--- config.mk ---
export PLATFORM = asap7
export DESIGN_NAME = framebuffer_scanout
export DESIGN_NICKNAME = d
export VERILOG_FILES = /design/src/rtl/display_pkg.sv /design/src/rtl/vga_timing.sv /design/src/rtl/framebuffer_scanout.sv
export SDC_FILE = /design/constraint.sdc
export NUM_CORES = 1
export LEC_CHECK = 0
export ABC_AREA = 1
export ABC_CLOCK_PERIOD_IN_PS = 320
export BUFFER_PORTS_ARGS = -buffer_cell BUFx2_ASAP7_75t_R
export CAP_MARGIN = 20
export CORE_AREA = 1 1 41.1 41.3
export CORNER = BC
export DETAILED_ROUTE_END_ITERATION = 7
export DIE_AREA = 0 0 42.1 42.3
export SLEW_MARGIN = 10
export SYNTH_ARGS = -nofsm -noshare
export SYNTH_HDL_FRONTEND = slang
export SYNTH_SLANG_ARGS = --single-unit
--- constraint.sdc ---
# times in ps, capacitances in fF
create_clock -name clock -period 320 [get_ports clock]
set_input_delay 32 -clock clock [delete_from_list [all_inputs] [get_ports clock]]
set_output_delay 32 -clock clock [all_outputs]
set_load 10 [all_outputs]
--- src/rtl/display_pkg.sv ---
// Shared 640x480@60 timing constants, 40x30 cell-grid geometry and the
// cell address helper used by the framebuffer scanout.
package display_pkg;

    typedef logic [9:0] coord_t;

    localparam coord_t H_VISIBLE    = 10'd640;
    localparam coord_t H_FRONT      = 10'd16;
    localparam coord_t H_SYNC       = 10'd96;
    localparam coord_t H_BACK       = 10'd48;
    localparam coord_t H_TOTAL      = H_VISIBLE + H_FRONT + H_SYNC + H_BACK;
    localparam coord_t H_SYNC_START = H_VISIBLE + H_FRONT;
    localparam coord_t H_SYNC_END   = H_SYNC_START + H_SYNC - 10'd1;
    localparam coord_t H_LAST       = H_TOTAL - 10'd1;

    localparam coord_t V_VISIBLE    = 10'd480;
    localparam coord_t V_FRONT      = 10'd10;
    localparam coord_t V_SYNC       = 10'd2;
    localparam coord_t V_BACK       = 10'd33;
    localparam coord_t V_TOTAL      = V_VISIBLE + V_FRONT + V_SYNC + V_BACK;
    localparam coord_t V_SYNC_START = V_VISIBLE + V_FRONT;
    localparam coord_t V_SYNC_END   = V_SYNC_START + V_SYNC - 10'd1;
    localparam coord_t V_LAST       = V_TOTAL - 10'd1;

    localparam logic [10:0] GRID_W     = 11'd40;
    localparam logic [10:0] GRID_H     = 11'd30;
    localparam int          CELL_SHIFT = 4;
    localparam int          FB_BITS    = 1200;

    // Only meaningful for visible positions, where the result is at most 1199.
    function automatic logic [10:0] cell_addr(input coord_t h, input coord_t v);
        logic [10:0] row;
        logic [10:0] col;
        row = 11'(v >> CELL_SHIFT);
        col = 11'(h >> CELL_SHIFT);
        return row * GRID_W + col;
    endfunction

endpackage

--- src/rtl/vga_timing.sv ---
// Pixel-tick divider, horizontal/vertical scan counters and the combinational
// sync / visible-area decode of the current scan position.
module vga_timing
    import display_pkg::*;
#(
    parameter int CLK_DIV = 2
) (
    input  logic   clock,
    input  logic   reset_n,
    output logic   tick,
    output coord_t hcount,
    output coord_t vcount,
    output logic   visible,
    output logic   hs_n,
    output logic   vs_n,
    output logic   frame_wrap
);

    logic [3:0] div_q;
    coord_t     h_q;
    coord_t     v_q;

    assign tick = (div_q == 4'(CLK_DIV - 1));

    always_ff @(posedge clock or negedge reset_n) begin
        if (!reset_n) begin
            div_q <= '0;
            h_q   <= '0;
            v_q   <= '0;
        end else begin
            div_q <= tick ? 4'd0 : div_q + 4'd1;
            if (tick) begin
                if (h_q == H_LAST) begin
                    h_q <= '0;
                    v_q <= (v_q == V_LAST) ? 10'd0 : v_q + 10'd1;
                end else begin
                    h_q <= h_q + 10'd1;
                end
            end
        end
    end

    assign hcount     = h_q;
    assign vcount     = v_q;
    assign visible    = (h_q < H_VISIBLE) && (v_q < V_VISIBLE);
    assign hs_n       = !((h_q >= H_SYNC_START) && (h_q <= H_SYNC_END));
    assign vs_n       = !((v_q >= V_SYNC_START) && (v_q <= V_SYNC_END));
    // The tick that takes the scan from (799,524) back to (0,0).
    assign frame_wrap = tick && (h_q == H_LAST) && (v_q == V_LAST);

endmodule

--- src/rtl/framebuffer_scanout.sv ---
// 40x30 one-bit framebuffer to 640x480 VGA scanout, 16x16 pixels per cell.
// Define SCANOUT_SHADOW_EN to scan from a per-frame shadow copy (tear-free).
module framebuffer_scanout
    import display_pkg::*;
#(
    parameter int          CLK_DIV  = 2,
    parameter logic [11:0] FG_COLOR = 12'hFFF,
    parameter logic [11:0] BG_COLOR = 12'h000
) (
    input  logic               clock,
    input  logic               reset_n,
    input  logic [FB_BITS-1:0] framebuffer,
    output logic [3:0]         vga_r,
    output logic [3:0]         vga_g,
    output logic [3:0]         vga_b,
    output logic               vga_hs,
    output logic               vga_vs,
    output logic               frame_start
);

    logic   tick;
    coord_t hcount;
    coord_t vcount;
    logic   visible;
    logic   hs_n;
    logic   vs_n;
    logic   frame_wrap;

    vga_timing #(
        .CLK_DIV(CLK_DIV)
    ) u_timing (
        .clock     (clock),
        .reset_n   (reset_n),
        .tick      (tick),
        .hcount    (hcount),
        .vcount    (vcount),
        .visible   (visible),
        .hs_n      (hs_n),
        .vs_n      (vs_n),
        .frame_wrap(frame_wrap)
    );

    logic [FB_BITS-1:0] pixel_src;

`ifdef SCANOUT_SHADOW_EN
    logic [FB_BITS-1:0] shadow_q;

    // Captured on the last tick of a frame so the next frame sees one snapshot.
    always_ff @(posedge clock or negedge reset_n) begin
        if (!reset_n) begin
            shadow_q <= '0;
        end else if (frame_wrap) begin
            shadow_q <= framebuffer;
        end
    end

    assign pixel_src = shadow_q;
`else
    assign pixel_src = framebuffer;
`endif

    logic [10:0] addr;
    logic        pixel_bit;
    logic [11:0] colour;

    // Address is only formed inside the visible area, keeping the index below 1200.
    always_comb begin
        addr      = '0;
        pixel_bit = 1'b0;
        colour    = 12'h000;
        if (visible) begin
            addr      = cell_addr(hcount, vcount);
            pixel_bit = pixel_src[addr];
            colour    = pixel_bit ? FG_COLOR : BG_COLOR;
        end
    end

    always_ff @(posedge clock or negedge reset_n) begin
        if (!reset_n) begin
            vga_r       <= '0;
            vga_g       <= '0;
            vga_b       <= '0;
            vga_hs      <= 1'b1;
            vga_vs      <= 1'b1;
            frame_start <= 1'b0;
        end else begin
            frame_start <= frame_wrap;
            if (tick) begin
                {vga_r, vga_g, vga_b} <= colour;
                vga_hs                <= hs_n;
                vga_vs                <= vs_n;
            end
        end
    end

endmodule

Word-level counts from Yosys, hierarchy flattened --
Index checks and enable logic that the tools add are counted.
Storage, ports and cells: word-level logic and storage cells 39, output and inout port bits 15, flip-flop bits (word level) 39, input port bits 1202
Cells by class: equal/unequal tests 3, add/subtract/negate cells 4, multiplexer cells 7, $lt $le $gt $ge 7, reductions and logical operators 8, multiply operators 1
Operators by type and width (number):
- $mux W12 | 2
- $add A10 B1 Y10 const B | 2
- $eq A10 B10 Y1 const B | 2
- $mux W10 | 2
- $lt A11 B12 Y1 const B | 1
- $add A11 B6 Y11 | 1
- $bmux W1 S11 | 1
- $ge A10 B10 Y1 const B | 1
- $ge A10 B9 Y1 const B | 1
- $le A10 B10 Y1 const B | 1
- $le A10 B9 Y1 const B | 1
- $lt A10 B10 Y1 const B | 1
- $lt A10 B9 Y1 const B | 1
- $mul A6 B3 Y8 const B | 1
- $logic_and A1 B1 Y1 | 5
- $add A4 B1 Y4 const B | 1
- $eq A4 B1 Y1 const B | 1
- $mux W4 | 1
- $logic_not A1 Y1 | 2
- $reduce_and A2 Y1 | 1
- $mux W1 | 1

Longest topological paths before layout --
Gate-level depths: netlist (run 1).
word-level depth 6, depth in mapped cells 17, depth with buffers taken out 15

By module --
Synthesis (run 1) repeated with hierarchy kept, for this count alone.
Unflattened totals: cells, all modules 2821, area total of the unflattened synthesis 288.115 um^2
Modules (own cells, without submodules):
- framebuffer_scanout | sequential area each 1.516 um^2, area an instance 264.044 um^2, instances 1, cells an instance 2639
- vga_timing | sequential area each 9.098 um^2, area an instance 24.072 um^2, instances 1, cells an instance 182

Worst setup path after synthesis (run 1) --
No wires, ideal clock.
path kind reg-to-reg, start register u_timing.v_q[4], in the netlist u_timing.vcount[4], end register vga_r[2], stages on the path, launching flop included 16, data arrival time 320.4 ps, library setup time 14.9 ps, required time 305.1 ps, slack -15.3 ps, clock period less this slack 335.3 ps, path buffers 2, cells stage by stage DFFASRHQNx1 > INVx1 > NAND2x1 > FAx1 > FAx1 > BUFx2 > NOR2x1 > BUFx2 > OAI21x1 > NAND2x1 > OAI21x1 > NAND2x1 > OAI21x1 > NAND3x1 > OAI21x1 > NAND2x1
On the way: longest elaborated chain between the ends 6, elaborated cells on any way between the ends 8, classes of those cells add/sub: 1; mul: 1; order compare: 1; mux: 4; reduce/logical: 1
Ends and longest elaborated chain:
- start, declared | RTL line vga_timing.sv:21 | coord_t v_q;
- start signal, assigned | RTL line vga_timing.sv:35 | v_q <= (v_q == V_LAST) ? 10'd0 : v_q + 10'd1;
- $mul A6 B3 Y8 | RTL line display_pkg.sv:36 | return row * GRID_W + col;
- $add A11 B6 Y11 | RTL line display_pkg.sv:36
- $bmux W1 S11 | RTL line framebuffer_scanout.sv:73 | pixel_bit = pixel_src[addr];
- $mux W1 (not written as such) | RTL line framebuffer_scanout.sv:73
- $mux W12 | RTL line framebuffer_scanout.sv:74 | colour = pixel_bit ? FG_COLOR : BG_COLOR;
- $mux W12 (*) | RTL line framebuffer_scanout.sv:71 | if (visible) begin
- end signal, assigned | RTL line framebuffer_scanout.sv:89 | {vga_r, vga_g, vga_b} <= colour;
- end, declared | RTL line framebuffer_scanout.sv:13 | output logic [3:0] vga_r,
Mark *: on every way between the ends. The rest lies on a longest branch, timed or not. The select of a mux whose other input is x is not followed. A chain may end at the register's enable or synchronous reset.

Worst setup path in the final report (run 1) --
start register u_timing.h_q[4], in the netlist u_timing.hcount[4], end register vga_r[2]
On the way: longest elaborated chain between the ends 5, elaborated cells on any way between the ends 7, classes of those cells add/sub: 1; order compare: 1; mux: 4; reduce/logical: 1
Ends and longest elaborated chain:
- start, declared | RTL line vga_timing.sv:20 | coord_t h_q;
- start signal, assigned | RTL line vga_timing.sv:37 | h_q <= h_q + 10'd1;
- $add A11 B6 Y11 | RTL line display_pkg.sv:36
- $bmux W1 S11 | RTL line framebuffer_scanout.sv:73
- $mux W1 (not written as such) | RTL line framebuffer_scanout.sv:73
- $mux W12 | RTL line framebuffer_scanout.sv:74
- $mux W12 (*) | RTL line framebuffer_scanout.sv:71
Marks and branches as above.

==> flow_summary.toml, run 1 <==
[route]
drtIter0Drc = 401
route.detailed.drc = 0
viasPerCell = 7.27
avgRoutedWirePerCell_um = 3.89
wirelength_um = 16200
ant_nets = 0
dr_total_vias = 30227
drtPass1Iterations = 4

[power]
leakage_nw = 239
ir_drop_mv = 1.35
share_seq_of_total_power_pct = 10.0
power_density_nw_per_um2 = 2180
p_sw_w = 0.000328
p_int_w = 0.000476
finalPower_w = 0.000805
swShare_pct = 40.8
p_clk_share_pct = 11.3
p_comb_share_pct = 78.7

[floorplan]
io-pin-count = 1217
die-area_sq_um = 1780
rows = 148
start_util_pct = 16.4
core_sq_um = 1600
die_w_um = 42.1
die_y_um = 42.3

[sta]
finClkSkew_ps = 3.45
rsz0062_at_grt = "true"
fin_crit_ps = 326
worst_pin_slew_ps = 160
setup_viol = 1
fin_crit_sh_pct = 102
fin_ws_ps = -6.49
slew_headroom_pct = 50.0
fmax_mhz = 3060
slew_viol_final = 0
hold_viol = 0

[yosys]
avgSynthCellArea_sq_um = 0.103
async_flop_share_pct = 100
syn_area_sq_um = 263
ys_warn_count = 1
ys_seq_area_share_pct = 4.04
yosys.area.top_type = "OAI21x1"
synth.area.top_cells = "OAI21x1, AOI21x1, NAND2x1, INVx1, OA21x2"
synth_top_flop_cell = "DFFASRHQNx1"
yosysUniqueCellTypes = 42
syn_inst = 2556
ys_ff_latch = 28
synth.top_cell.area_share_pct = 25.2

[clock_tree]
cts_tree = "done"
clock_path_buffers = 2
cts_sinks = 28
clk_latency_ps = 38
cts_max_level = 1
clk_pin_slew_ps = 18
cts_made_buffers = 3
cts-root-buf = "BUFx8"

[critical_path]
cpPeakStageDelay_ps = 48
rrSetupSlack_ps = -6
crit_type = "flip-flop to flip-flop"
path_cells = "BUFx3 -> BUFx12f -> BUFx6f -> OAI21x1 -> AOI21x1 -> OAI21x1 -> AOI21x1 -> OAI21x1 -> AOI21x1 -> OAI21x1 -> NOR2x1 -> OAI21x1 -> NOR2x1 -> OAI21x1 -> NAND2x1"
arrival_ps = 363
cp-start-kind = "flip-flop"
slowest_stage = "DFFASRHQNx1"
cpMostUsedCell = "OAI21x1"
cp.required_ps = 357
endpoint_kind = "flip-flop"
crit_path_max_fanout = 57

[global_routing]
grt_usage_pct = 10.4
grt_max_degree = 65
grt_pass1_vias = 28269
grt_pass1_wl_um = 21200
grt-ovfl-total = 0

[final_layout]
insertedDiodeCount = 0
final_cell_area_sq_um = 369
drive_gt1_share_pct = 44.5
layout.nets = 4993
area_delta_synth_final_pct = 40.4

[placed_design]
post_dp_cell_area_sq_um = 365
port_buffers = 1216
dp_hpwl_um = 14400
dp_slack_ps = -25.2
routabilityCongestion = 0.642

[run_status]
failed_checks = "setup timing"
status = "complete, but fails checks"

[run]
max-cap-violations = 0

[hold_path]
hold_path.class = "input port to asynchronous set/reset pin"
critical path: cells and delay by family, from the launching register on:
kind	cells	cell delay (ps)
AO/OA/AOI/OAI	9	133
buffers and inverters	3	62
flip-flops	1	48
AND/OR/NAND/NOR	3	27
per-layer routing:
metal  vias to the layer above  GRT usage [%]  wire, um
M1                       11087              -         -
M2                       15769           22.6      5870
M3                        2615           19.0      6860
M4                         752           4.60      2040
M5                           4           5.06      1410
M6                           0         0.0244         4
M7                           -              0         0
worst paths after layout:
check | startpoint | endpoint | cells past startpoint
setup / recovery | u_timing.hcount[4] | vga_r[2] | 15
hold / removal | reset_n | u_timing.hcount[9] | 1
setup reg to reg | u_timing.hcount[4] | vga_r[2] | 15
hold reg to reg | u_timing.div_q[0] | u_timing.div_q[0] | 0
max in group asynchronous | reset_n | vga_hs | 1
min in group clock | u_timing.div_q[0] | u_timing.div_q[0] | 0
through the flow:
stage | cells | util [%] | setup TNS [ps] | hold slack (ps)
2_1_floorplan | 2583 | - | 0 | 6.21
3_3_place_gp | 4137 | 22.8 | -30.7 | 38.2
3_5_place_dp | 4137 | 22.8 | -25.2 | 38.8
4_1_cts | 4143 | 22.8 | 0 | 13.0
5_1_grt | 4157 | 23.0 | -7.38 | 10.0
6_report | 4157 | 23.0 | -6.49 | 8.46
sequential cells by signal, indices dropped and copies added (netlist names):
register / flops
u_timing.div_q: 4
u_timing.vcount: 10
vga_hs: 1
u_timing.hcount: 10
frame_start: 1
vga_r: 1
vga_vs: 1
cell families (layout without fill, tap and decap cells):
group | after synthesis | in the layout | share of synthesized area (%)
AND/OR/NAND/NOR | 504 | 504 | 17.5
other | 1 | 28 | 0.0166
AO/OA/AOI/OAI | 1361 | 1361 | 60.9
buffers and inverters | 630 | 1833 | 15.5
flip-flops | 28 | 28 | 4.04
adder cells (fa/ha/maj) | 4 | 4 | 0.311
XOR/XNOR | 28 | 28 | 1.71
layout make-up:
class	count	area, sq um
clock buffer	3	0.525
clock inverter	1	0.0729
fill	7249	1230
inverter	382	17.2
multi-input combinational	1897	212
sequential	28	10.6
tap	371	10.8
tie	28	1.22
timing repair buffer	1447	116
what timing repair did:
action	in CTS	in global routing
setup buffers	2	9
hold buffers	0	0
endpoints found under the hold margin	0	0
pin swaps	2	14
gates resized for setup	0	23
gates cloned	0	5
endpoints found under the setup margin	1	1
power groups by stage:
stage / Sequential, W / Combinational (W) / Clock [W]
finish: 0.0000806 / 0.000633 / 0.0000909
global route: 0.0000806 / 0.000663 / 0.0000934
CTS: 0.0000808 / 0.000637 / 0.0000905
detailed placement: 0.0000829 / 0.000635 / 0
global placement: 0.0000829 / 0.000633 / 0
floorplan: 0.0000825 / 0.000222 / 0
synthesized netlist by cell type (3+ instances only):
library cell	count
AND3x1	30
OR4x1	3
AND4x1	3
AOI21x1	391
BUFx5	10
OAI22x1	96
BUFx6f	28
NOR2x2	4
AOI22x1	14
AOI221x1	3
AND2x2	19
AOI211x1	12
OA21x2	156
INVx1	377
DFFASRHQNx1	28
AO22x1	64
BUFx2	84
BUFx3	78
BUFx4f	33
FAx1	4
NAND3x1	17
OAI21x1	568
XOR2x2	26
NOR2x1	175
AO21x1	53
NAND2x1	245
BUFx4	13
placed cells by master (no fill, tap or decap), types with 7 or more instances in the layout:
master       count
AND2x2          19
AND3x1          30
AO21x1          52
AO22x1          64
AOI211x1        12
AOI21x1        391
AOI22x1         14
BUFx12f          7
BUFx2         1216
BUFx3          132
BUFx6f          83
DFFASRHQNx1     28
INVx1          374
NAND2x1        241
NAND3x1         17
NOR2x1         168
NOR2x2          11
OA21x2         156
OAI21x1        568
OAI22x1         96
TIEHIx1         28
XOR2x2          26
(Power assumes the default switching activity.)
==> run 2: changes to the inputs <==
--- a/config.mk
+++ b/config.mk
@@ -13,6 +13,7 @@
 export CORNER = BC
 export DETAILED_ROUTE_END_ITERATION = 7
 export DIE_AREA = 0 0 42.1 42.3
+export PLACE_DENSITY_LB_ADDON = 0.3
 export SLEW_MARGIN = 10
 export SYNTH_ARGS = -nofsm -noshare
 export SYNTH_HDL_FRONTEND = slang
==> run 2 against run 1 <==
Effect of this change: the run now ends clean; clock-buffer cell count did not move; die area did not move; power rose by 0.14%; non-clock buffer count fell by 24; largest cell class unchanged; utilization fell by 0.18 points; global-route usage rose by 0.20 points; clock power rose by 3.6%; routed wire length rose by 1.6%; register-to-register slack improved by 7 ps.
==> flow_summary.toml, run 2 (same netlist as run 1, synthesis figures left out) <==
[final_layout]
nFillCells = 7651
drive_gt1_share_pct = 43.9
layout.nets = 4969
layout_commonest_cell = "BUFx2"
insertedDiodeCount = 0
layout_common_cells = "BUFx2, OAI21x1, AOI21x1, INVx1, NAND2x1"
area_delta_synth_final_pct = 39.3
utilization_pct = 22.9

[global_routing]
grt_util_m4_pct = 4.95
grt-ovfl-total = 0
use_m2_pct = 22.6
grt_max_degree = 39
busiest_layer = "M2"
m3_usage_pct = 19.3
grt_pass1_wl_um = 21400
grt_usage_pct = 10.6
grt_pass1_vias = 27936

[power]
p_sw_w = 0.000330
share_seq_of_total_power_pct = 10.0
ir_drop_mv = 2.13
finalPower_w = 0.000806
p_clk_share_pct = 11.7
p_int_w = 0.000476
power_density_nw_per_um2 = 2200
swShare_pct = 40.9
leakage_nw = 235
p_comb_share_pct = 78.3

[sta]
rsz0062_at_grt = "true"
fin_crit_sh_pct = 99.8
hold_viol = 0
setup_viol = 0
slew_viol_final = 0
fmax_mhz = 3130
slew_headroom_pct = 67.9
fin_ws_ps = 0.636
finClkSkew_ps = 3.44
fin_crit_ps = 319
worst_pin_slew_ps = 103

[critical_path]
crit_type = "flip-flop to flip-flop"
cp.required_ps = 345
endpoint_kind = "flip-flop"
crit_path_max_fanout = 25
arrival_ps = 345
cp-start-kind = "flip-flop"

[floorplan]
start_util_pct = 16.4
die_y_um = 42.3
die-area_sq_um = 1780
rows = 148
io-pin-count = 1217
core_sq_um = 1600
die_w_um = 42.1

[placed_design]
routabilityCongestion = 0.618
dp_slack_ps = -20.9
dp_hpwl_um = 14400
port_buffers = 1216

[clock_tree]
cts_tree = "done"
clk_pin_slew_ps = 20
clock_path_buffers = 2
cts_hold_buf = 0
cts-root-buf = "BUFx8"
cts_sinks = 28
cts_max_level = 1
clk_latency_ps = 39
cts_made_buffers = 3

[route]
avgRoutedWirePerCell_um = 3.98
wirelength_um = 16400
drtPass1Iterations = 5
drtIter0Drc = 385
route.detailed.drc = 0
dr_total_vias = 29959
viasPerCell = 7.25
ant_nets = 0

[run]
max-cap-violations = 0

[hold_path]
hold_path.class = "input port to asynchronous set/reset pin"

[run_status]
status = "completed"
run 2: cell types whose count changed in the layout (fill, tap and decap cells not counted), sizes merged:
cell | before | now
BUF | 1450 | 1426
run 2: final timing paths:
| kind | depth (start not counted) | start | endpoint | slack (ps) |
|---|---|---|---|---|
| max | 16 | u_timing.hcount[4] | vga_r[2] | 0.6 |
| min | 1 | reset_n | frame_start | 7 |
| max reg2reg | 16 | u_timing.hcount[4] | vga_r[2] | 0.6 |
| min reg2reg | 0 | u_timing.div_q[0] | u_timing.div_q[0] | 38 |
| max in group asynchronous | 1 | reset_n | vga_hs | 265 |
| min in group clock | 0 | u_timing.div_q[0] | u_timing.div_q[0] | 38 |
run 2: area by class of cell:
cell class,instances,area (sq um),share of cell area [%]
multi-input combinational,1897,212,57.8
timing repair buffer,1423,114,31.1
inverter,382,17.2,4.70
tap,371,10.8,2.96
sequential,28,10.6,2.90
tie,28,1.22,0.335
clock buffer,3,0.525,0.143
clock inverter,1,0.0729,0.0199
run 2: metrics by stage:
| step | setup TNS, ps | instance area, sq um | hold slack (ps) | std cells |
|---|---|---|---|---|
| finish | 0 | 366 | 7.43 | 4133 |
| global route | -9.26 | 366 | 8.18 | 4133 |
| CTS | 0 | 363 | 9.41 | 4116 |
| detailed placement | -20.9 | 361 | 38.2 | 4105 |
| global placement | -21.5 | 361 | 37.5 | 4105 |
| floorplan | 0 | 264 | 6.21 | 2583 |
run 2: critical path, cell delays in order, from the launching register on:
cell and delay (ps):
DFFASRHQNx1 48, BUFx6f 19, BUFx6f 20, NOR2x2 15
BUFx6f 19, BUFx6f 20, AO22x1 20, OAI21x1 14
NAND3x1 23, AOI21x1 12, NAND2x1 11, NOR2x1 10
OAI21x1 12, NAND2x1 9, AOI21x1 11, OAI21x1 10
NAND2x1 8
run 2: power by group through the flow:
stage | Sequential [W] | Combinational (W) | Clock, W
floorplan | 0.0000825 | 0.000222 | 0
CTS | 0.0000807 | 0.000635 | 0.0000942
detailed placement | 0.0000829 | 0.000633 | 0
finish | 0.0000804 | 0.000631 | 0.0000942
global placement | 0.0000829 | 0.000632 | 0
global route | 0.0000804 | 0.000660 | 0.0000984
run 2: what timing repair did:
action	4_1_cts	5_1_grt
pin swaps	2	28
gates cloned	0	2
endpoints found under the hold margin	0	0
setup endpoints to repair	1	1
setup buffers	7	16
resized for setup	2	39
run 2: metal layers:
metal  vias to the layer above  wire length [um]
M7                           -                 1
M6                           2                 1
M5                          14              1520
M4                         791              1950
M3                        2320              6950
M2                       15793              6020
M1                       11039                 -
==> run 3: changes to the inputs <==
--- a/config.mk
+++ b/config.mk
@@ -9,10 +9,11 @@
 export ABC_CLOCK_PERIOD_IN_PS = 320
 export BUFFER_PORTS_ARGS = -buffer_cell BUFx2_ASAP7_75t_R
 export CAP_MARGIN = 20
-export CORE_AREA = 1 1 41.1 41.3
+export CORE_AREA = 1 1 40.8 41
 export CORNER = BC
 export DETAILED_ROUTE_END_ITERATION = 7
-export DIE_AREA = 0 0 42.1 42.3
+export DIE_AREA = 0 0 41.8 42
+export HOLD_SLACK_MARGIN = 6.0
 export PLACE_DENSITY_LB_ADDON = 0.3
 export SLEW_MARGIN = 10
 export SYNTH_ARGS = -nofsm -noshare
==> constraint.sdc (replaced) <==
# times in ps, capacitances in fF
create_clock -name clock -period 320 [get_ports clock]
set_input_delay 64 -clock clock [delete_from_list [all_inputs] [get_ports clock]]
set_output_delay 64 -clock clock [all_outputs]
set_load 10 [all_outputs]
==> run 3 against run 2 <==
Effect of this change: the flow now finishes with violations (setup timing); worst setup slack got worse by 4.7 ps; die area fell by 1.4%; clock-buffer cell count rose by 1; clock skew fell by 0.55 ps; non-clock buffer count fell by 2; power rose by 0.59%; worst hold slack improved by 30 ps; first-iteration DRC count fell by 2.1%; critical path depth did not move; clock power rose by 5.6%; utilization rose by 0.29 points; register-to-register slack got worse by 5 ps.
==> flow_summary.toml, run 3 (same netlist as run 1, synthesis figures left out) <==
[critical_path]
cpPeakStageDelay_ps = 46
arrival_ps = 350
crit_type = "flip-flop to flip-flop"
rr_startpoint = "u_timing.hcount[4]"
path_cells = "BUFx10 -> BUFx3 -> BUFx3 -> BUFx6f -> OA21x2 -> OA21x2 -> OAI21x1 -> AOI21x1 -> OAI21x1 -> NAND2x1 -> OAI21x1 -> NAND2x1 -> OAI21x1 -> NOR2x1 -> OAI21x1 -> NAND2x1"
cp.required_ps = 346
endpoint_kind = "flip-flop"
timing.rr.end = "vga_r[2]"
critical-path-top-delay-family = "compound AO/OA/AOI/OAI gates"
r2r_cells = 16
rrSetupSlack_ps = -4
slowest_stage = "DFFASRHQNx1"
critPathBufInv = 4
cp-start-kind = "flip-flop"
crit_path_max_fanout = 44
cpMostUsedCell = "OAI21x1"

[clock_tree]
cts_tree = "done"
cts_max_level = 1
cts_sinks = 28
cts-root-buf = "BUFx8"
clk_pin_slew_ps = 17
clk_latency_ps = 38
cts_made_buffers = 3
clock_path_buffers = 2

[placed_design]
dp_hpwl_um = 14600
routabilityCongestion = 0.622
port_buffers = 1216
dp_slack_ps = -32.9
post_dp_cell_area_sq_um = 362

[route]
wl_m2_um = 6190
route.m3.wl_um = 6840
dr_total_vias = 29868
viasPerCell = 7.24
avgRoutedWirePerCell_um = 3.98
dr_wl_m4_um = 1860
drtIter0Drc = 377
route.detailed.drc = 0
ant_nets = 0
drtPass1Iterations = 4
wirelength_um = 16400

[final_layout]
nFillCells = 7633
insertedDiodeCount = 0
multi_input_area_sq_um = 212
area_delta_synth_final_pct = 39.0
regArea_sq_um = 10.6
layout.nets = 4967
layout_commonest_cell = "BUFx2"
final_cell_area_sq_um = 365
drive_gt1_share_pct = 43.8
layout_common_cells = "BUFx2, OAI21x1, AOI21x1, INVx1, NAND2x1"

[floorplan]
core_sq_um = 1580
die-area_sq_um = 1760
die_y_um = 42
start_util_pct = 16.7
rows = 147
die_w_um = 41.8
io-pin-count = 1217

[hold_path]
min_path_cells = 0
hold_path.class = "flip-flop to flip-flop"
hp-start = "u_timing.div_q[0]"
min_to = "u_timing.div_q[0]"

[power]
power_density_nw_per_um2 = 2220
finalPower_w = 0.000811
leakage_nw = 233
ir_drop_mv = 2.73

[sta]
fin_crit_sh_pct = 101
fin_setup_tns_ps = -4.06
fin_ws_ps = -4.06
worst_pin_slew_ps = 158
fin_crit_ps = 324
slew_headroom_pct = 50.7
slew_viol_final = 0
hold_viol = 0
rsz0062_at_grt = "true"
finClkSkew_ps = 2.90
fmax_mhz = 3090
setup_viol = 1

[run_status]
failed_checks = "setup timing"
status = "complete, but fails checks"

[global_routing]
grt_pass1_wl_um = 21500
grt_pass1_vias = 27893
grt_max_degree = 47
grt_usage_pct = 10.8
grt-ovfl-total = 0

[run]
max-cap-violations = 0
==> run 3: worst max path at each step <==
stage	from	endpoint	slack [ps]	cells past startpoint
after floorplan	u_timing.vcount[4]	vga_r[2]	5	16
after global placement	u_timing.hcount[7]	vga_r[2]	-34	14
after detailed placement	u_timing.hcount[7]	vga_r[2]	-33	14
after CTS	u_timing.hcount[4]	vga_r[2]	0.3	16
after global routing	u_timing.vcount[4]	vga_r[2]	-14	12
final	u_timing.hcount[4]	vga_r[2]	-4	16
==> run 3: repair_timing <==
action | in CTS | in global routing
hold buffers | 0 | 0
gates resized for setup | 1 | 22
setup buffers | 2 | 10
gates cloned | 0 | 2
pin swaps | 2 | 1
setup endpoints to repair | 1 | 1
==> run 3: area by class of cell <==
| class | count | area share [%] |
|---|---|---|
| repair buffers | 1421 | 30.9 |
| multi-input cells | 1897 | 57.9 |
| well taps | 368 | 2.94 |
| inverters | 382 | 4.78 |
| tie cells | 28 | 0.335 |
| clock buffers | 4 | 0.192 |
| flip-flops and latches | 28 | 2.91 |
==> run 3: metal layers <==
layer	track usage (%)	vias to the layer above	part of all wire (%)
M1	-	11035	-
M2	23.1	15819	38
M3	19.5	2252	42
M4	5.13	760	11
M5	5.39	2	9.3
M6	0	0	0.024
M7	0	-	0
==> run 3: report_power, final <==
part           total (W)  switching [W]  internal (W)
logic           0.000631       0.000279      0.000351
registers      0.0000806    0.000000416     0.0000801
clock network  0.0000995      0.0000428     0.0000567
total           0.000811       0.000322      0.000488
==> run 3: worst register-to-register path, stage delays in order, from the launching register on <==
cell and delay, ps:
DFFASRHQNx1 46, BUFx10 24, BUFx3 18, BUFx3 14
BUFx6f 16, OA21x2 62, OA21x2 17, OAI21x1 8
AOI21x1 23, OAI21x1 16, NAND2x1 12, OAI21x1 8
NAND2x1 13, OAI21x1 9, NOR2x1 10, OAI21x1 9
NAND2x1 9
==> run 3: per-stage QoR <==
stage	instances	utilization [%]	hold slack, ps
detailed placement	4110	23.0	38.4
global placement	4110	23.0	38.6
finish	4128	23.2	37.2
CTS	4116	23.0	37.3
floorplan	2583	-	35.8
global route	4128	23.2	38.4
